`src/rtl/calendar_date_counter.sv`:
```
// calendar_date_counter: registered day/month/year calendar advancing one day per tick.
// Define GREGORIAN_EN for the full Gregorian leap rule; otherwise every 4th year is leap.
module calendar_date_counter #(
    parameter int YEAR_W     = 11,
    parameter int RESET_YEAR = 2000
) (
    input  logic              clock_i,
    input  logic              reset_i,
    input  logic              tick_i,
    input  logic              load_i,
    input  logic [YEAR_W-1:0] load_year_i,
    input  logic [3:0]        load_month_i,
    input  logic [4:0]        load_day_i,
    output logic [YEAR_W-1:0] year_o,
    output logic [3:0]        month_o,
    output logic [4:0]        day_o,
    output logic [8:0]        doy_o,
    output logic              leap_o,
    output logic              year_wrap_o,
    output logic              load_err_o
);
    logic [YEAR_W-1:0] year_q, year_d;
    logic [3:0]        month_q, month_d;
    logic [4:0]        day_q, day_d;
    logic [8:0]        doy_q, doy_d;
    logic              year_wrap_q, year_wrap_d;
    logic              load_err_q, load_err_d;
    logic              load_ok;
    logic              load_leap;

    function automatic logic is_leap(input logic [YEAR_W-1:0] y);
`ifdef GREGORIAN_EN
        int yi;
        yi = int'(y);
        return ((yi % 4 == 0) && (yi % 100 != 0)) || (yi % 400 == 0);
`else
        return y[1:0] == 2'b00;
`endif
    endfunction

    function automatic logic [4:0] dim(input logic lp, input logic [3:0] m);
        return (m == 4'd2) ? (lp ? 5'd29 : 5'd28) :
               (m == 4'd4 || m == 4'd6 || m == 4'd9 || m == 4'd11) ? 5'd30 : 5'd31;
    endfunction

    // Days elapsed before the first of month m in a common year.
    function automatic logic [8:0] cum_days(input logic [3:0] m);
        case (m)
            4'd2:    return 9'd31;
            4'd3:    return 9'd59;
            4'd4:    return 9'd90;
            4'd5:    return 9'd120;
            4'd6:    return 9'd151;
            4'd7:    return 9'd181;
            4'd8:    return 9'd212;
            4'd9:    return 9'd243;
            4'd10:   return 9'd273;
            4'd11:   return 9'd304;
            4'd12:   return 9'd334;
            default: return 9'd0;
        endcase
    endfunction

    assign load_leap = is_leap(load_year_i);
    assign load_ok   = (load_month_i >= 4'd1) && (load_month_i <= 4'd12) && (load_day_i != 5'd0) &&
                       (load_day_i <= dim(load_leap, load_month_i));

    always_comb begin
        year_d      = year_q;
        month_d     = month_q;
        day_d       = day_q;
        doy_d       = doy_q;
        year_wrap_d = 1'b0;
        load_err_d  = 1'b0;
        if (load_i) begin
            if (load_ok) begin
                year_d  = load_year_i;
                month_d = load_month_i;
                day_d   = load_day_i;
                doy_d   = cum_days(load_month_i) + {4'd0, load_day_i} +
                          {8'd0, load_leap && (load_month_i > 4'd2)};
            end else begin
                load_err_d = 1'b1;
            end
        end else if (tick_i) begin
            if (day_q < dim(leap_o, month_q)) begin
                day_d = day_q + 5'd1;
                doy_d = doy_q + 9'd1;
            end else if (month_q < 4'd12) begin
                day_d   = 5'd1;
                month_d = month_q + 4'd1;
                doy_d   = doy_q + 9'd1;
            end else begin
                day_d       = 5'd1;
                month_d     = 4'd1;
                doy_d       = 9'd1;
                year_d      = year_q + 1'b1;
                year_wrap_d = &year_q;
            end
        end
    end

    always_ff @(posedge clock_i) begin
        if (reset_i) begin
            year_q      <= YEAR_W'(RESET_YEAR);
            month_q     <= 4'd1;
            day_q       <= 5'd1;
            doy_q       <= 9'd1;
            year_wrap_q <= 1'b0;
            load_err_q  <= 1'b0;
        end else begin
            year_q      <= year_d;
            month_q     <= month_d;
            day_q       <= day_d;
            doy_q       <= doy_d;
            year_wrap_q <= year_wrap_d;
            load_err_q  <= load_err_d;
        end
    end

    assign year_o      = year_q;
    assign month_o     = month_q;
    assign day_o       = day_q;
    assign doy_o       = doy_q;
    assign leap_o      = is_leap(year_q);
    assign year_wrap_o = year_wrap_q;
    assign load_err_o  = load_err_q;
endmodule
```
`config.mk`:
```
export PLATFORM = asap7
export DESIGN_NAME = calendar_date_counter
export DESIGN_NICKNAME = d
export VERILOG_FILES = /design/src/rtl/calendar_date_counter.sv
export SDC_FILE = /design/constraint.sdc
export NUM_CORES = 1
export LEC_CHECK = 0
export ABC_CLOCK_PERIOD_IN_PS = 367
export BUFFER_PORTS_ARGS = -buffer_cell BUFx2_ASAP7_75t_R
export CORE_AREA = 1 1 11.2 11.4
export CORNER = TC
export DETAILED_ROUTE_END_ITERATION = 8
export DIE_AREA = 0 0 12.2 12.4
export HOLD_SLACK_MARGIN = 3.0
export SETUP_SLACK_MARGIN = 30.0
export SYNTH_ARGS = -nofsm -noshare
export SYNTH_HDL_FRONTEND = slang
export SYNTH_SLANG_ARGS = --single-unit
```
`constraint.sdc`:
```
# times in ps, capacitances in fF
create_clock -name clock_i -period 367 [get_ports clock_i]
set_input_delay 36.7 -clock clock_i [delete_from_list [all_inputs] [get_ports clock_i]]
set_output_delay 36.7 -clock clock_i [all_outputs]
set_load 2 [all_outputs]
```
==> results of run 1 <==
cell type report:
| type | count | area (µm²) |
|---|---|---|
| tap | 76 | 2.22 |
| fill | 566 | 54.3 |
| clock buffer | 7 | 0.685 |
| timing repair buffer | 88 | 7.07 |
| inverter | 44 | 1.92 |
| multi-input combinational | 272 | 28.8 |
| sequential | 31 | 9.05 |
| clock inverter | 1 | 0.0729 |
placed cells by master, fill, tap and decap left out, drive strengths merged, types with 2 or more instances in the layout:
cell,n
OR5,3
NAND3,3
AND3,12
AO21,52
AND5,2
XOR2,3
INV,45
AO32,8
OA211,17
XNOR2,5
FA,2
AOI21,8
OR2,19
OA22,2
BUF,95
OR4,7
OA21,10
AO221,8
AND2,16
OAI21,10
AND4,5
AOI211,7
NOR2,10
NAND2,28
OR3,27
DFFHQN,31
flip-flops by register name, indices dropped and copies added (netlist names):
signal / cells
load_err_o: 1
month_o: 4
year_wrap_o: 1
day_o: 5
year_o: 11
doy_o: 9
through the flow:
stage          instances  power [mW]  setup slack (ps)
5_1_grt              519       0.319              30.1
6_report             519       0.308              36.7
4_1_cts              519       0.309              35.4
3_5_place_dp         511       0.244             -16.9
2_1_floorplan        373       0.217             -13.5
3_3_place_gp         511       0.244             -14.6
routing by layer:
layer	up-vias	GRT usage (%)
M1	1461	-
M2	2009	19.3
M3	201	16.4
M4	28	1.79
M5	0	1.77
M6	0	0
M7	-	0
path summary, 6_finish.rpt:
| kind | from | endpoint | slack, ps | cells past startpoint |
|---|---|---|---|---|
| min reg2reg | day_o[4]$_SDFFE_PP0P_ | day_o[4]$_SDFFE_PP0P_ | 61 | 1 |
| max reg2reg | doy_o[0]$_SDFFE_PP1P_ | doy_o[8]$_SDFFE_PP0P_ | 37 | 6 |
| min | load_year_i[2] | year_o[2]$_SDFFE_PP0P_ | 18 | 4 |
| max | doy_o[0]$_SDFFE_PP1P_ | doy_o[8]$_SDFFE_PP0P_ | 37 | 6 |
cells by family after synthesis:
logic type      count (synthesis)
simple gates                  133
compound gates                129
buf+inv                        70
flops                          31
xor+xnor                        8
fa+ha+maj                       2
worst max-delay path: cells and delay by family (launching register included):
kind / cells / cell delay, ps
and+or+nand+nor: 4 / 183
AOI/OAI and AO/OA: 2 / 74
DFF: 1 / 70
what timing repair did:
| action | CTS | global route |
|---|---|---|
| hold buffers | 0 | 0 |
| resized for setup | 0 | 1 |
| endpoints found under the setup margin | 0 | 5 |
| setup buffers | 0 | 0 |
| hold endpoints to repair | 0 | 0 |
power by group:
| group | internal, mW | total [mW] | switching, mW | leakage, nW |
|---|---|---|---|---|
| clock network | 0.0313 | 0.0680 | 0.0367 | 0.861 |
| registers | 0.110 | 0.119 | 0.00940 | 6.94 |
| logic | 0.0610 | 0.121 | 0.0601 | 33.8 |
==> results.cfg, run 1 <==
[setup_path]
crit_path_frequent_cell = OR3x1
worstPathArrival_ps = 380
critPathCaptureType = flop
crit_required_ps = 416
worstSetupStartpointType = flop
crit_chain = OR3x1, OR3x1, OR3x1, OR4x1, AO33x2, OA211x2
critical_path_class = flop to flop
cp_max_fo = 6
cp_slowest_cell = DFFHQNx1
crit_path_max_incr_delay_ps = 70

[finish]
layout-drive-gt1-share_pct = 40.2
fin_util_pct = 47.8
syn2layout_area_growth_pct = 19.9
design_area_um2 = 49.8
nets = 468
n_antenna_cell = 0

[placement]
dp_hpwl_um = 787
gp_congestion = 0.553
post_dp_cell_area_um2 = 49.0
portBuffers = 55

[logic_synthesis]
synthTopCellsByCount = AO21x1 (51), INVx1 (44), DFFHQNx1 (31)
synthAdderAreaFrac_pct = 0.982
synthArstFlopShare_pct = 0
yosys.area_share.simple_pct = 29.5
netlist_area_um2 = 41.6
synth_nets = 399
yosys-top-cells-area = DFFHQNx1 (22%), AO21x1 (11%), NAND2x1 (5.9%)
syn_inst = 373
synth_comb_area_leader = compound AO/OA/AOI/OAI gates
synth_xor_area_share_pct = 3.09
ys_seq_elements = 31
synth-compound-area-share_pct = 35.1
yosysWarnings = 1
synth_top_cell_by_area = DFFHQNx1
ys_seq_area_share_pct = 21.7
ys.flop_type = DFFHQNx1
syn-mean-instance-area_um2 = 0.111
yosysUniqueCellTypes = 38
yosysMostFrequentCell = AO21x1
yosys.area.top_type_share_pct = 21.7

[floorplan]
fp.dieW_um = 12.2
initial_core_util_pct = 39.9
rows = 38
core_area_um2 = 104
dieHeight_um = 12.4
dieArea_um2 = 151
boundaryPins = 56

[cts]
htree_num_levels = 2
clockBufferDepth = 2
clk_latency_ps = 52
cts_tree = built
clkSinkCount = 31
numCtsBuffers = 5
path_clk_slew_ps = 34
ctsRootBufferMaster = BUFx2

[route]
drt-pass1-iter-count = 4
wl_m2_um = 406
routed.top_layer = M5
finalWirelength_um = 1010
vias = 3699
wl_m4_um = 88
drc = 0
ant_nets = 0
wl_m3_um = 486
via_per_inst = 7.13
drt_iter0_drc = 54
wl_per_cell_um = 1.94

[timing]
finClkSkew_ps = 5.53
rsz0062_at_grt = false
timing.hold.ws_ps = 17.8
slew_violations = 0
clock.fmax_ghz = 3.03
tightest_slew_ps = 81.2
fin_crit_sh_pct = 90.0
hold_viol = 0
post-route-min-period_ps = 330
finalSetupViolations = 0
slew_headroom_pct = 74.6
fin_setup_tns_ps = 0

[worst_hold_path]
hold_path_class = primary input to flop

[pwr]
p_leak_nw = 41.6
irDropWorstVdd_mv = 1.92
powerDensity_nw_per_um2 = 6180

[run_status]
status = complete, no violations

[job]
drv_cap = 0

[grt]
grt_usage_pct = 8.09
grt_pass1_vias = 3380
grt_pass1_wl_um = 1620
grt_start_max_net_pins = 29
overflow = 0
Power figures use the tool's default switching activity.
==> inputs of run 2 (changes only) <==
--- a/config.mk
+++ b/config.mk
@@ -12,6 +12,7 @@
 export DETAILED_ROUTE_END_ITERATION = 8
 export DIE_AREA = 0 0 12.2 12.4
-export HOLD_SLACK_MARGIN = 3.0
+export HOLD_SLACK_MARGIN = 15.0
 export SETUP_SLACK_MARGIN = 30.0
+export SLEW_MARGIN = 0
 export SYNTH_ARGS = -nofsm -noshare
 export SYNTH_HDL_FRONTEND = slang
--- a/constraint.sdc
+++ b/constraint.sdc
@@ -3,3 +3,3 @@
 set_input_delay 36.7 -clock clock_i [delete_from_list [all_inputs] [get_ports clock_i]]
 set_output_delay 36.7 -clock clock_i [all_outputs]
-set_load 2 [all_outputs]
+set_load 5 [all_outputs]
==> run 2 against run 1 <==
Against the previous run:
- register-to-register slack better by 3 ps
- critical endpoint is now doy_o[6]$_SDFFE_PP0P_
- design area up 0.99%
- final cell count up 0.39%
- sequential power about the same
==> results.cfg, run 2 (same netlist as run 1, synthesis figures left out) <==
[grt]
grt_pass1_vias = 3338
grt_usage_pct = 8.21
grt_start_max_net_pins = 31
grt_pass1_wl_um = 1620
overflow = 0

[setup_path]
worstSetupStartpointType = primary input
cp_slowest_cell = AO221x1
critical_path_class = primary input to flop
crit_required_ps = 415
worstPathArrival_ps = 378
path_delay_family = compound AO/OA/AOI/OAI gates
crit_path_max_incr_delay_ps = 41
critPathCaptureType = flop
cp.buffers_inverters = 2
cp_max_fo = 4
crit_chain = BUFx3, NAND2x2, NOR2x1, AO21x1, AO22x2, FAx1, INVx1, AO32x1, AO221x1, AND2x2, AO221x1, AO32x1, OA211x2

[timing]
clock.fmax_ghz = 3.03
tightest_slew_ps = 82.1
post-route-min-period_ps = 330
timing.final.ws_setup_ps = 37.3
slew_headroom_pct = 74.4
finalSetupViolations = 0
finClkSkew_ps = 6.26
hold_viol = 0
fin_setup_tns_ps = 0
slew_violations = 0
fin_crit_sh_pct = 89.8
rsz0062_at_grt = false

[cts]
clkSinkCount = 31
clk_latency_ps = 54
cts_tree = built
clockBufferDepth = 2
numCtsBuffers = 5
path_clk_slew_ps = 34
htree_num_levels = 2
ctsRootBufferMaster = BUFx2

[floorplan]
dieArea_um2 = 151
initial_core_util_pct = 39.9
fp.dieW_um = 12.2
core_area_um2 = 104
rows = 38
dieHeight_um = 12.4
boundaryPins = 56

[job]
drv_cap = 0

[route]
finalWirelength_um = 1020
vias = 3714
wl_per_cell_um = 1.95
ant_nets = 0
via_per_inst = 7.13
drt-pass1-iter-count = 6
drc = 0
drt_iter0_drc = 98

[placement]
dp_cells = 509
dp_hpwl_um = 782
gp_congestion = 0.558
portBuffers = 55
pre_cts_ws_ps = -28.2

[finish]
mostFrequentLayoutCells = BUFx2 (60), AO21x1 (51), INVx1 (44)
nets = 470
syn2layout_area_growth_pct = 21.0
layout_commonest_cell = BUFx2
final_cells = 521
largest_reg_flops = 11
n_antenna_cell = 0
layout-drive-gt1-share_pct = 40.2

[run_status]
status = complete, no violations

[pwr]
powerDensity_nw_per_um2 = 6810
irDropWorstVdd_mv = 2.76
p_leak_nw = 42.5

[worst_hold_path]
hold_path_class = primary input to flop
## run 2: cell count changes in the layout (fill, tap and decap cells not counted)
cell / before / now
BUFx4f: 1 / 0
DFFHQNx2: 1 / 0
BUFx24: 0 / 1
BUFx3: 30 / 33
DFFHQNx1: 30 / 31
INVx3: 1 / 0
## run 2: final cells by class
type                       instances  area (µm²)
fill                             584        53.8
sequential                        31        9.04
clock buffer                       8        1.08
inverter                          44        1.92
multi-input combinational        272        28.8
tap                               76        2.22
timing repair buffer              90        7.26
## run 2: through the flow
stage / cell area (µm²) / hold WS [ps] / util [%] / total power, mW
global placement: 48.8 / 62.3 / 46.9 / 0.252
detailed placement: 48.8 / 62.3 / 46.9 / 0.252
CTS: 49.9 / 16.8 / 47.9 / 0.342
floorplan: 42.6 / 48.1 / - / 0.226
finish: 50.3 / 18.5 / 48.3 / 0.343
global route: 50.3 / 15.8 / 48.3 / 0.354
## run 2: power by group
| part | internal, mW | switching (mW) | total, mW |
|---|---|---|---|
| clock network | 0.0548 | 0.0379 | 0.0926 |
| registers | 0.109 | 0.00902 | 0.118 |
| logic | 0.0619 | 0.0699 | 0.132 |
| total | 0.226 | 0.117 | 0.343 |
## run 2: final timing paths
check | from | endpoint | slack (ps) | depth (start not counted)
worst max register to register | doy_o[0]$_SDFFE_PP1P_ | doy_o[8]$_SDFFE_PP0P_ | 40 | 6
worst min register to register | day_o[4]$_SDFFE_PP0P_ | day_o[4]$_SDFFE_PP0P_ | 62 | 1
worst max-delay path | load_month_i[3] | doy_o[6]$_SDFFE_PP0P_ | 37 | 13
worst min-delay path | load_year_i[5] | year_o[5]$_SDFFE_PP0P_ | 18 | 4
## run 2: repair_timing
item                       CTS  global route
hold endpoints to repair     0             1
setup endpoints to repair    0             5
setup buffers                0             3
gates resized for setup      0             4
hold buffers                 0             1
## run 2: layer usage
metal / wire [µm] / share of wire [%] / global-route usage, %
M2: 417 / 41 / 19.9
M3: 484 / 48 / 16.0
M4: 88 / 8.6 / 2.05
M5: 28 / 2.8 / 2.05
M6: 0 / 0 / 0
M7: 0 / 0 / 0
## run 2: worst reg2reg max path, stage by stage, from the launching register on
cell and delay, ps:
DFFHQNx1 67, OR3x1 45, OR3x1 45, OR3x1 51
OR4x1 43, AO33x2 37, OA211x2 37
==> inputs of run 3 (changes only) <==
Settings changed: CELL_PAD_IN_SITES_DETAIL_PLACEMENT set to 1, CELL_PAD_IN_SITES_GLOBAL_PLACEMENT set to 2, CORE_AREA 1 1 11.2 11.4 to 1 1 12.5 12.7, DIE_AREA 0 0 12.2 12.4 to 0 0 13.5 13.7, PLACE_DENSITY_LB_ADDON set to 0.1.
==> run 3 against run 2 <==
Against the previous run:
- highest routed layer unchanged
- combinational power about the same
- clock-buffer cell count shrank 1
- die area rose by 22%
- global-route usage shrank 0.55 points
- clock skew down 2.6 ps
- critical path type is now flop to flop
==> results.cfg, run 3 (same netlist as run 1, synthesis figures left out) <==
[run_status]
status = complete, no violations

[finish]
layout_commonest_cell = BUFx2
syn2layout_area_growth_pct = 21.2
mostFrequentLayoutCells = BUFx2 (54), AO21x1 (51), INVx1 (44)
final_cells = 530
n_antenna_cell = 0
largest_reg_flops = 11
nets = 470
fin_util_pct = 37.9
layout-drive-gt1-share_pct = 40.3
design_area_um2 = 50.4

[pwr]
p_leak_nw = 42.0
pwr-share-seq_pct = 36.1
clkPwrFrac_pct = 23.8
total_power_mw = 0.329
powerDensity_nw_per_um2 = 6530
p_sw_mw = 0.117
irDropWorstVdd_mv = 1.75
p_int_mw = 0.212
pwr-share-comb_pct = 40.1
p_sw_share_pct = 35.5

[route]
wl_per_cell_um = 2.21
drc = 0
via_per_inst = 7.04
drt_iter0_drc = 64
vias = 3729
ant_nets = 0
drt-pass1-iter-count = 4
finalWirelength_um = 1170

[setup_path]
critPathCaptureType = flop
critical_path_class = flop to flop
crit_required_ps = 419
worstSetupStartpointType = flop
cp_max_fo = 6
worstPathArrival_ps = 381

[placement]
pre_cts_ws_ps = -22.2
portBuffers = 55
gp_congestion = 0.546
dp_cells = 523
post_dp_cell_area_um2 = 49.5
dp_hpwl_um = 915

[cts]
cts_setup_buffers = 0
clkSinkCount = 31
numCtsBuffers = 5
ctsRootBufferMaster = BUFx4
ctsResizeCount = 0
clockBufferDepth = 2
htree_num_levels = 2
ctsHoldBuffers = 0
clk_latency_ps = 56
path_clk_slew_ps = 22
cts_tree = built

[timing]
timing.hold.ws_ps = 17.0
clock.fmax_ghz = 3.04
finalSetupViolations = 0
fin_setup_tns_ps = 0
slew_headroom_pct = 75.8
post-route-min-period_ps = 329
tightest_slew_ps = 77.3
finClkSkew_ps = 3.67
fin_crit_sh_pct = 89.6
rsz0062_at_grt = true
slew_violations = 0
hold_viol = 0
timing.final.ws_setup_ps = 38.1

[floorplan]
fp.dieW_um = 13.5
dieArea_um2 = 185
dieHeight_um = 13.7
initial_core_util_pct = 31.3
boundaryPins = 56
rows = 43
core_area_um2 = 133

[grt]
grt_start_max_net_pins = 29
grt_pass1_vias = 3521
grt_pass1_wl_um = 1810
overflow = 0
grt_usage_pct = 7.65

[job]
drv_cap = 0

[worst_hold_path]
hold_path_class = primary input to flop
==> run 3: changes by cell type in the layout (fill, tap and decap cells not counted), sizes merged <==
cell,previous run,this run
BUF,98,97
==> run 3: path summary, 6_finish.rpt <==
check	to	from	depth (start not counted)	slack, ps
max	year_o[10]$_SDFFE_PP1P_	year_o[2]$_SDFFE_PP0P_	7	38
min	year_o[5]$_SDFFE_PP0P_	load_year_i[5]	4	17
max reg2reg	year_o[10]$_SDFFE_PP1P_	year_o[2]$_SDFFE_PP0P_	7	38
min reg2reg	day_o[4]$_SDFFE_PP0P_	day_o[4]$_SDFFE_PP0P_	1	63
==> run 3: routing by layer <==
metal	global-route usage (%)	up-vias	wire length, µm
M3	15.4	156	566
M1	-	1464	-
M4	1.72	32	63
M5	1.85	0	26
M2	18.1	2077	513
M7	0	-	0
M6	0	0	0
==> run 3: critical path: stages (launching register included) <==
cell and delay (ps):
DFFHQNx1 59, OR3x2 48, OR5x1 67, OR3x1 44
OR2x2 31, OR3x1 30, AO21x1 20, AO21x2 23
==> run 3: layout make-up <==
| cell class | instances | area, µm² |
|---|---|---|
| Fill cell | 890 | 82.5 |
| Sequential cell | 31 | 9.04 |
| Multi-Input combinational cell | 272 | 28.8 |
| Inverter | 44 | 1.92 |
| Timing Repair Buffer | 90 | 7.26 |
| Tap cell | 86 | 2.51 |
| Clock buffer | 7 | 0.831 |
==> run 3: power groups by stage <==
stage / sequential, mW / clock [mW] / combinational (mW)
after global routing: 0.119 / 0.0821 / 0.138
final: 0.119 / 0.0781 / 0.132
after global placement: 0.123 / 0 / 0.132
after CTS: 0.119 / 0.0791 / 0.133
after detailed placement: 0.123 / 0 / 0.132
after floorplan: 0.121 / 0 / 0.105
